[src/rtl/controle_pipeline_pkg.sv]
// ============================================================================
// controle_pipeline_pkg
//   Shared state encodings, pipeline-control bundle and constants.
//   Revision: 1.0
// ============================================================================
`default_nettype none

package controle_pipeline_pkg;

  localparam int REG_IDX_W = 5;
  localparam int OPCODE_W  = 6;
  localparam logic [OPCODE_W-1:0] HALT_OPCODE_DEF = 6'h3F;

  typedef enum logic [2:0] {
    ST_FILL     = 3'd0,
    ST_RUN      = 3'd1,
    ST_MEM_WAIT = 3'd2,
    ST_DRAIN    = 3'd3,
    ST_HALT     = 3'd4
  } estado_t;

  typedef struct packed {
    logic pc_write;
    logic ifid_write;
    logic pipe_write;
    logic hazard_mux;
    logic flush_ifid;
    logic flush_idex;
    logic flush_exmem;
    logic suppress_wb;
  } ctrl_t;

  localparam ctrl_t CTRL_RESET  = '{pc_write: 1'b0, ifid_write: 1'b0, pipe_write: 1'b0, hazard_mux: 1'b1,
                                    flush_ifid: 1'b0, flush_idex: 1'b0, flush_exmem: 1'b0, suppress_wb: 1'b1};
  localparam ctrl_t CTRL_FILL   = '{pc_write: 1'b1, ifid_write: 1'b1, pipe_write: 1'b1, hazard_mux: 1'b0,
                                    flush_ifid: 1'b0, flush_idex: 1'b0, flush_exmem: 1'b0, suppress_wb: 1'b1};
  localparam ctrl_t CTRL_RUN    = '{pc_write: 1'b1, ifid_write: 1'b1, pipe_write: 1'b1, hazard_mux: 1'b0,
                                    flush_ifid: 1'b0, flush_idex: 1'b0, flush_exmem: 1'b0, suppress_wb: 1'b0};
  localparam ctrl_t CTRL_BRANCH = '{pc_write: 1'b1, ifid_write: 1'b1, pipe_write: 1'b1, hazard_mux: 1'b0,
                                    flush_ifid: 1'b1, flush_idex: 1'b1, flush_exmem: 1'b1, suppress_wb: 1'b0};
  localparam ctrl_t CTRL_BUBBLE = '{pc_write: 1'b0, ifid_write: 1'b0, pipe_write: 1'b1, hazard_mux: 1'b1,
                                    flush_ifid: 1'b0, flush_idex: 1'b0, flush_exmem: 1'b0, suppress_wb: 1'b0};
  localparam ctrl_t CTRL_FREEZE = '{pc_write: 1'b0, ifid_write: 1'b0, pipe_write: 1'b0, hazard_mux: 1'b0,
                                    flush_ifid: 1'b0, flush_idex: 1'b0, flush_exmem: 1'b0, suppress_wb: 1'b0};
  localparam ctrl_t CTRL_HALT   = '{pc_write: 1'b0, ifid_write: 1'b0, pipe_write: 1'b0, hazard_mux: 1'b1,
                                    flush_ifid: 1'b0, flush_idex: 1'b0, flush_exmem: 1'b0, suppress_wb: 1'b1};

endpackage

`default_nettype wire

[src/rtl/controle_pipeline_deteccao_load_use.sv]
// ============================================================================
// deteccao_load_use
//   Combinational load-use hazard compare between ID/EX load and IF/ID sources.
//   Revision: 1.0
// ============================================================================
`default_nettype none

module deteccao_load_use
  import controle_pipeline_pkg::*;
(
  input  logic                 idex_mem_read,
  input  logic [REG_IDX_W-1:0] idex_rt,
  input  logic [REG_IDX_W-1:0] ifid_rs,
  input  logic [REG_IDX_W-1:0] ifid_rt,
  output logic                 load_use
);

  // Register 0 is hardwired, so a load targeting it can never create a hazard.
  assign load_use = idex_mem_read && (idex_rt != '0) &&
                    ((idex_rt == ifid_rs) || (idex_rt == ifid_rt));

endmodule

`default_nettype wire

[src/rtl/controle_pipeline.sv]
// ============================================================================
// controle_pipeline
//   Pipeline sequencing FSM: fill gating, load-use stall, branch flush,
//   memory-wait freeze and halt drain.  Revision: 1.0
// ============================================================================
`default_nettype none

module controle_pipeline
  import controle_pipeline_pkg::*;
#(
  parameter int                  FILL_CYCLES = 4,
  parameter int                  MEM_TIMEOUT = 255,
  parameter logic [OPCODE_W-1:0] HALT_OPCODE = HALT_OPCODE_DEF
) (
  input  logic                 clock,
  input  logic                 reset_n,
  input  logic [OPCODE_W-1:0]  IFID_opcode,
  input  logic [REG_IDX_W-1:0] IFID_rs,
  input  logic [REG_IDX_W-1:0] IFID_rt,
  input  logic                 IDEX_memRead,
  input  logic [REG_IDX_W-1:0] IDEX_rt,
  input  logic                 PCSrc,
  input  logic                 memBusy,
  output logic                 PCWrite,
  output logic                 IFIDWrite,
  output logic                 pipeWrite,
  output logic                 hazardMux,
  output logic                 flushIFID,
  output logic                 flushIDEX,
  output logic                 flushEXMEM,
  output logic                 suppressWB,
  output logic                 halted,
  output logic                 erro,
  output logic [2:0]           estado,
  output logic [15:0]          stallCount
);

  localparam int FILL_W = $clog2(FILL_CYCLES + 1);
  localparam int TO_W   = $clog2(MEM_TIMEOUT + 1);
  localparam logic [FILL_W-1:0] FILL_LAST = FILL_W'(FILL_CYCLES - 1);
  localparam logic [TO_W-1:0]   TO_LAST   = TO_W'(MEM_TIMEOUT - 1);

  estado_t           state_q, state_d, run_next;
  logic [FILL_W-1:0] fill_cnt_q, fill_cnt_d;
  logic [TO_W-1:0]   busy_cnt_q, busy_cnt_d;
  logic [1:0]        drain_cnt_q, drain_cnt_d;
  logic [15:0]       stall_cnt_q, stall_cnt_d;
  logic              erro_q, erro_d;
  logic              lu;
  ctrl_t             run_ctrl, ctrl, ctrl_out;

  deteccao_load_use u_lu (
    .idex_mem_read (IDEX_memRead),
    .idex_rt       (IDEX_rt),
    .ifid_rs       (IFID_rs),
    .ifid_rt       (IFID_rt),
    .load_use      (lu)
  );

  // Steady-state decisions, shared by RUN and the cycle MEM_WAIT releases.
  always_comb begin
    run_ctrl = CTRL_RUN;
    run_next = ST_RUN;
    if (PCSrc) begin
      run_ctrl = CTRL_BRANCH;
    end else if (lu) begin
      run_ctrl = CTRL_BUBBLE;
    end else if (IFID_opcode == HALT_OPCODE) begin
      run_ctrl = CTRL_BUBBLE;
      run_next = ST_DRAIN;
    end
  end

  always_comb begin
    state_d     = state_q;
    fill_cnt_d  = fill_cnt_q;
    busy_cnt_d  = busy_cnt_q;
    drain_cnt_d = drain_cnt_q;
    erro_d      = erro_q;
    ctrl        = CTRL_RESET;
    case (state_q)
      ST_FILL: begin
        ctrl = CTRL_FILL;
        if (memBusy) begin
          ctrl.pc_write   = 1'b0;
          ctrl.ifid_write = 1'b0;
          ctrl.pipe_write = 1'b0;
        end else begin
          if (lu) begin
            ctrl.pc_write   = 1'b0;
            ctrl.ifid_write = 1'b0;
            ctrl.hazard_mux = 1'b1;
          end
          if (fill_cnt_q == FILL_LAST) begin
            state_d = ST_RUN;
          end else begin
            fill_cnt_d = fill_cnt_q + FILL_W'(1);
          end
        end
      end
      ST_RUN: begin
        if (memBusy) begin
          ctrl       = CTRL_FREEZE;
          state_d    = ST_MEM_WAIT;
          busy_cnt_d = TO_W'(1);
        end else begin
          ctrl        = run_ctrl;
          state_d     = run_next;
          drain_cnt_d = '0;
        end
      end
      ST_MEM_WAIT: begin
        if (memBusy) begin
          ctrl = CTRL_FREEZE;
          if (busy_cnt_q == TO_LAST) begin
            state_d = ST_HALT;
            erro_d  = 1'b1;
          end else begin
            busy_cnt_d = busy_cnt_q + TO_W'(1);
          end
        end else begin
          ctrl        = run_ctrl;
          state_d     = run_next;
          drain_cnt_d = '0;
        end
      end
      ST_DRAIN: begin
        ctrl = CTRL_BUBBLE;
        if (memBusy) begin
          ctrl.pipe_write = 1'b0;
        end else if (PCSrc) begin
          // The halt opcode was fetched down a mispredicted path.
          ctrl    = CTRL_BRANCH;
          state_d = ST_RUN;
        end else if (drain_cnt_q == 2'd2) begin
          state_d = ST_HALT;
        end else begin
          drain_cnt_d = drain_cnt_q + 2'd1;
        end
      end
      ST_HALT: ctrl = CTRL_HALT;
      default: state_d = ST_FILL;
    endcase

    stall_cnt_d = stall_cnt_q;
    if (!ctrl.pc_write && (state_q != ST_HALT) && (stall_cnt_q != 16'hFFFF)) begin
      stall_cnt_d = stall_cnt_q + 16'd1;
    end
  end

  always_ff @(posedge clock or negedge reset_n) begin
    if (!reset_n) begin
      state_q     <= ST_FILL;
      fill_cnt_q  <= '0;
      busy_cnt_q  <= '0;
      drain_cnt_q <= '0;
      stall_cnt_q <= '0;
      erro_q      <= 1'b0;
    end else begin
      state_q     <= state_d;
      fill_cnt_q  <= fill_cnt_d;
      busy_cnt_q  <= busy_cnt_d;
      drain_cnt_q <= drain_cnt_d;
      stall_cnt_q <= stall_cnt_d;
      erro_q      <= erro_d;
    end
  end

  assign ctrl_out   = reset_n ? ctrl : CTRL_RESET;
  assign PCWrite    = ctrl_out.pc_write;
  assign IFIDWrite  = ctrl_out.ifid_write;
  assign pipeWrite  = ctrl_out.pipe_write;
  assign hazardMux  = ctrl_out.hazard_mux;
  assign flushIFID  = ctrl_out.flush_ifid;
  assign flushIDEX  = ctrl_out.flush_idex;
  assign flushEXMEM = ctrl_out.flush_exmem;
  assign suppressWB = ctrl_out.suppress_wb;
  assign halted     = reset_n && (state_q == ST_HALT);
  assign erro       = reset_n && erro_q;
  assign estado     = reset_n ? state_q : ST_FILL;
  assign stallCount = reset_n ? stall_cnt_q : 16'd0;

endmodule

`default_nettype wire

[config.mk]
export PLATFORM = ihp-sg13g2
export DESIGN_NAME = controle_pipeline
export DESIGN_NICKNAME = d
export VERILOG_FILES = /design/src/rtl/controle_pipeline_pkg.sv /design/src/rtl/controle_pipeline_deteccao_load_use.sv /design/src/rtl/controle_pipeline.sv
export SDC_FILE = /design/constraint.sdc
export NUM_CORES = 1
export LEC_CHECK = 0
export BUFFER_PORTS_ARGS = -buffer_cell sg13g2_buf_2
export CORE_MARGIN = 20
export CORE_UTILIZATION = 30
export CTS_BUF_LIST = sg13g2_buf_2 sg13g2_buf_4 sg13g2_buf_8
export DETAILED_ROUTE_END_ITERATION = 10
export PLACE_DENSITY_LB_ADDON = 0.2
export SLEW_MARGIN = 20
export SYNTH_ARGS = -nofsm -noshare
export SYNTH_HDL_FRONTEND = slang
export SYNTH_HIERARCHICAL = 1
export SYNTH_SLANG_ARGS = --single-unit
[constraint.sdc]
create_clock -name clock -period 1.75 [get_ports clock]
set_input_delay 0.175 -clock clock [delete_from_list [all_inputs] [get_ports clock]]
set_output_delay 0.175 -clock clock [all_outputs]
set_load 0.02 [all_outputs]
Yosys cells after proc, flatten, opt, wreduce, memory -nomap -nowiden. Cells that the tools add are included.

Register bits: 33. Bits in latches: 0. Memory bits (writable): 0. Memory bits (read-only): 0. Input bits: 26. Output and inout bits: 29. Word-level logic and storage cells: 92. Memories: 0.

Add/subtract/negate cells: 4. Multipliers: 0. Div/mod/pow operators: 0. Order comparisons: 0. Eq/ne operators: 23. Shift operators: 0. Mux-type cells: 38. Bitwise gates (word level): 3. Reduce and logical (&&, ||, !) cells: 18.

Operator list (count): 8-bit two-way mux (9); 3-bit two-way mux (10); 8-bit one-hot mux with 3 select lines (1); 2-bit two-way mux (9); 2-bit != test, second input constant (9); 16-bit by 1-bit adder with 16-bit output, second input constant (1); 16-bit two-way mux (1); 16-bit != test, second input constant (1); 8-bit one-hot mux with 2 select lines (1); 3-bit one-hot mux with 5 select lines (1); 5-bit equality test (2); 3-bit by 2-bit equality test with 1-bit output, second input constant (3); 3-bit != test, second input constant (3); 8-bit by 1-bit adder with 8-bit output, second input constant (1); 8-bit equality test, second input constant (1); 6-bit equality test, second input constant (1); 1-bit logical AND (6); 3-bit AND reduction (2); 6-bit AND reduction (1); 5-bit two-way mux (1); 5-bit AND reduction (1); 5-bit nonzero test (1); 1-bit two-way mux (4); 2-bit one-hot mux with 2 select lines (1); 12 further kinds (15).

Longest topological paths before layout.
Depth after elaboration: 10. Depth in mapped cells: 11. Depth with buffers taken out: 9.

By module. Netlist, hierarchy kept.

By module, submodules not included: controle_pipeline (times used 1, cells an instance 227, area an instance 3537.9 µm², sequential area each 1616.6 µm²); deteccao_load_use (times used 1, cells an instance 17, area an instance 228.6 µm², sequential area each 0.0 µm²).

Least setup slack after synthesis. No wires, ideal clock.

Kind: input-to-reg. Start: input port IDEX_rt[3]. End: register stall_cnt_q[12]. Library setup time: 0.118 ns. Arrival time: 1.311 ns. Required time: 1.632 ns. Slack: 0.321 ns. Cell stages on the path: 10. Path buffers: 1. Cell sequence: xor2_1 nor3_2 nand3_1 a21oi_1 nand2b_1 and3_1 a221oi_1 buf_2 nand4_1 mux2_1.

Longest elaborated chain between the ends: 10. Elaborated cells on any way between the ends: 15. Classes of those cells: 2 x eq/ne; 6 x mux; 7 x reduce/logical.

RTL lines: start, declared (line controle_pipeline.sv:21) `input logic [REG_IDX_W-1:0] IDEX_rt,`; 5-bit equality test / 5-bit nonzero test (equally long branches) (line controle_pipeline_deteccao_load_use.sv:20, controle_pipeline_deteccao_load_use.sv:19); 1-bit logical OR / 1-bit logical AND (equally long branches) (line controle_pipeline_deteccao_load_use.sv:20, controle_pipeline_deteccao_load_use.sv:19); 1-bit logical AND * (line controle_pipeline_deteccao_load_use.sv:19) `assign load_use = idex_mem_read && (idex_rt != '0) &&`; named net lu (line controle_pipeline.sv:49) `logic lu;`; 8-bit two-way mux (line controle_pipeline.sv:66) `end else if (lu) begin`; 8-bit two-way mux (line controle_pipeline.sv:64) `if (PCSrc) begin`; 8-bit two-way mux (line controle_pipeline.sv:102, controle_pipeline.sv:113); 8-bit one-hot mux with 3 select lines * (line controle_pipeline.sv:81) `case (state_q)`; 1-bit logical NOT * (line controle_pipeline.sv:146) `if (!ctrl.pc_write && (state_q != ST_HALT) && (stall_cnt_q != 16'hFFFF)) begin`; 1-bit logical AND * (2 in series) (line controle_pipeline.sv:146); end signal, assigned (line controle_pipeline.sv:164) `stall_cnt_q <= stall_cnt_d;`; end, declared (line controle_pipeline.sv:47) `logic [15:0] stall_cnt_q, stall_cnt_d;`.

The timed path passes the listed nets; every way through them passes the cells marked *. A chain may end at the register's enable or synchronous reset.

Worst setup path in the final report.
Start: input port IDEX_rt[3]. End: output port hazardMux.

Longest elaborated chain between the ends: 8. Elaborated cells on any way between the ends: 13. Classes of those cells: 2 x eq/ne; 7 x mux; 4 x reduce/logical.

RTL lines: 5-bit equality test / 5-bit nonzero test (equally long branches) (line controle_pipeline_deteccao_load_use.sv:20, controle_pipeline_deteccao_load_use.sv:19); 1-bit logical OR / 1-bit logical AND (equally long branches) (line controle_pipeline_deteccao_load_use.sv:20, controle_pipeline_deteccao_load_use.sv:19); 1-bit logical AND * (line controle_pipeline_deteccao_load_use.sv:19); named net lu (line controle_pipeline.sv:49); 8-bit two-way mux (line controle_pipeline.sv:66); 8-bit two-way mux (line controle_pipeline.sv:64); 8-bit two-way mux (line controle_pipeline.sv:102, controle_pipeline.sv:113); 8-bit one-hot mux with 3 select lines * (line controle_pipeline.sv:81); 8-bit two-way mux * (line controle_pipeline.sv:169) `assign ctrl_out = reset_n ? ctrl : CTRL_RESET;`; end, declared (line controle_pipeline.sv:27) `output logic hazardMux,`.

Marks and branches as above.

==> results_dict.tcl <==
set metrics [dict create \
    power_mw 2.55 \
    synth_comb_area_leader "simple AND/OR/NAND/NOR gates" \
    hp-class "input pin to flip-flop" \
    ff2ff_path_depth 7 \
    r2r-start "state_q[1]" \
    drive_gt1_frac 0.218 \
    synth_area_leaders "dfrbpq_1 43%, xnor2_1 8.1%, and2_1 6.7%" \
    syn_inst 244 \
    fmax_mhz 689 \
    status "complete, no violations" \
    cp-startpoint "IDEX_rt[3]" \
    finalCritPeriodShare 0.830 \
    clk_path_buf_depth 2 \
    fin_crit_ps 1450 \
    worstReg2RegEnd "stall_cnt_q[3]" \
    grt_first_pass_wirelength_mm 11.6 \
    final_cells 321 \
    clock_latency_ps 220 \
    start_util 0.318 \
    numCtsBuffers 9 \
    coreArea_um2 11800 \
    syn_nets 270 \
    grt_setup_unrepaired "false" \
    finalWeightedCongestion 0.499 \
    antennaDiodeCount 0 \
    ys_warn_count 4 \
    fin_ws_ps 298 \
    p_leak_nw 478 \
    crit_arrival_ps 1280 \
    cts_setup_buffers 0 \
    layout_common_cells "57 x buf_2, 33 x dfrbpq_1, 28 x and2_1" \
    setup_viol 0 \
    grt_max_degree 9 \
    synth.top_cell.area_share 0.429 \
    crit_fanout 4 \
    cts_tree "built" \
    htree_levels 3 \
    row_count 28 \
    power.density_nw_per_um2 574 \
    drv_fanout 0 \
    die_h_um 152 \
    dp_cells 305 \
    r2r_setup_slack_ps 400 \
    drv_slew 0 \
    pwr-share-comb 0.304 \
    clkPwrFrac 0.155 \
    grt_overflow_total 0 \
    worstPathRequired_ps 1570 \
    cts.sinks 33 \
    io_buffers 54 \
    root_buffer "buf_4" \
    yosysTopAreaCell "dfrbpq_1" \
    wl_per_cell_um 23.1 \
    worst_setup_path_start_kind "input pin" \
    ir_drop_mv 5.25 \
    die_x_um 152 \
    hold_start "PCSrc" \
    switching_share 0.295 \
    intPower_mw 1.80 \
    routed_wl_mm 7.41 \
    dpl.hpwl_mm 5.94 \
    viasPerCell 5.59 \
    firstDrtPassIters 4 \
    area_delta_synth_final_pct 17.8 \
    antenna_found_initial 0 \
    synth.mux.area_fraction 0.0193 \
    holdBufCountCts 0 \
    dpl_worst_slack_ps 47.2 \
    layout_commonest_cell "buf_2" \
    seqPwrFrac 0.541 \
    relSlewSlack 0.839 \
    nets 342 \
    tns_ps 0 \
    p_sw_mw 0.750 \
    hold_violations 0 \
    postSynthAreaPerCell_um2 15.4 \
    clock_skew_ps 3.88 \
    io_pins 55 \
    fillCellCount 786 \
    worstSetupPathType "input pin to output pin" \
    synth_area_um2 3770 \
    cts_resized 0 \
    synth_compound_area_frac 0.0722 \
    cp-endpoint "hazardMux" \
    drt_iter0_drc 93 \
    taps 0 \
    ys_seq_area_frac 0.429 \
    grt_pass1_vias 1820 \
    end_kind "output pin" \
    synth-main-ff-cell "dfrbpq_1" \
    drc_errors 0 \
    dieArea_um2 23100 \
    grtUsageTotal 0.0446 \
    synth_cell_type_count 30 \
    tightestPinTransition_ps 404 \
    clk_pin_slew_ps 40 \
    synth-xor-area-share 0.108 \
    drtAntennaViolNets 0 \
    vias 1795 \
    drv_cap 0 \
    ys_ff_latch 33 \
    synthSimpleGateAreaFrac 0.324 \
]
stage by stage:
step / instance area (um^2) / util / hold WS, ps
5_1_grt: 4440 / 0.375 / 252
2_1_floorplan: 3770 / - / 262
4_1_cts: 4440 / 0.375 / 239
3_3_place_gp: 4270 / 0.361 / 276
6_report: 4440 / 0.375 / 253
3_5_place_dp: 4270 / 0.361 / 286
sequential cells by signal, indices dropped and copies added, names as in the netlist:
name and flops:
state_q 3, fill_cnt_q 3, drain_cnt_q 2, erro_q 1
busy_cnt_q 8, stall_cnt_q 16
logic make-up after synthesis:
group           Yosys count
compound gates           28
flops                    33
simple gates            130
buf+inv                  21
xor+xnor                 28
mux                       4
power by group through the flow:
stage / clock network (mW) / logic, mW / registers [mW]
finish: 0.395 / 0.775 / 1.38
global route: 0.442 / 0.862 / 1.40
floorplan: 0 / 0.608 / 1.35
global placement: 0 / 0.778 / 1.39
detailed placement: 0 / 0.776 / 1.39
CTS: 0.412 / 0.784 / 1.38
critical path, stage by stage:
cell and delay, ps:
buf_2 70, or4_1 210, o21ai_1 100, a21oi_1 100, nor2b_2 60, nand4_1 150
buf_1 110, nor2_1 100, nand3b_1 100, buf_2 110
Yosys cell counts (all sizes together), types with 4 or more instances:
cell type and instances:
and2 28, xnor2 21, nand2 14, nand2b 16, a21oi 10, nand3 17
mux2 4, and4 6, xor2 7, dfrbpq 33, o21ai 11, buf 11
nand4 9, nor3 6, a22oi 5, nor2 19, inv 10, nor2b 5
layer usage:
metal   wire length [um]  GRT usage
Metal2              4620      0.125
Metal4                63          0
Metal5                 0          0
Metal3              2720     0.0612
area by class of cell:
| class | count | area (um^2) | area share |
|---|---|---|---|
| clock inverter | 7 | 38.1 | 0.00859 |
| inverter | 10 | 54.4 | 0.0123 |
| sequential | 33 | 1620 | 0.364 |
| multi-input combinational | 190 | 1970 | 0.444 |
| timing repair buffer | 72 | 626 | 0.141 |
| clock buffer | 9 | 131 | 0.0294 |
worst min-delay path by stage:
stage	slack, ps	endpoint	cells after the start
4_1_cts	240	state_q[2]	4
3_3_place_gp	280	erro_q	1
5_1_grt	250	state_q[2]	4
6_report	250	state_q[2]	4
3_5_place_dp	290	stall_cnt_q[8]	1
2_1_floorplan	260	erro_q	1
No activity file was read; power rests on OpenSTA's default activity.
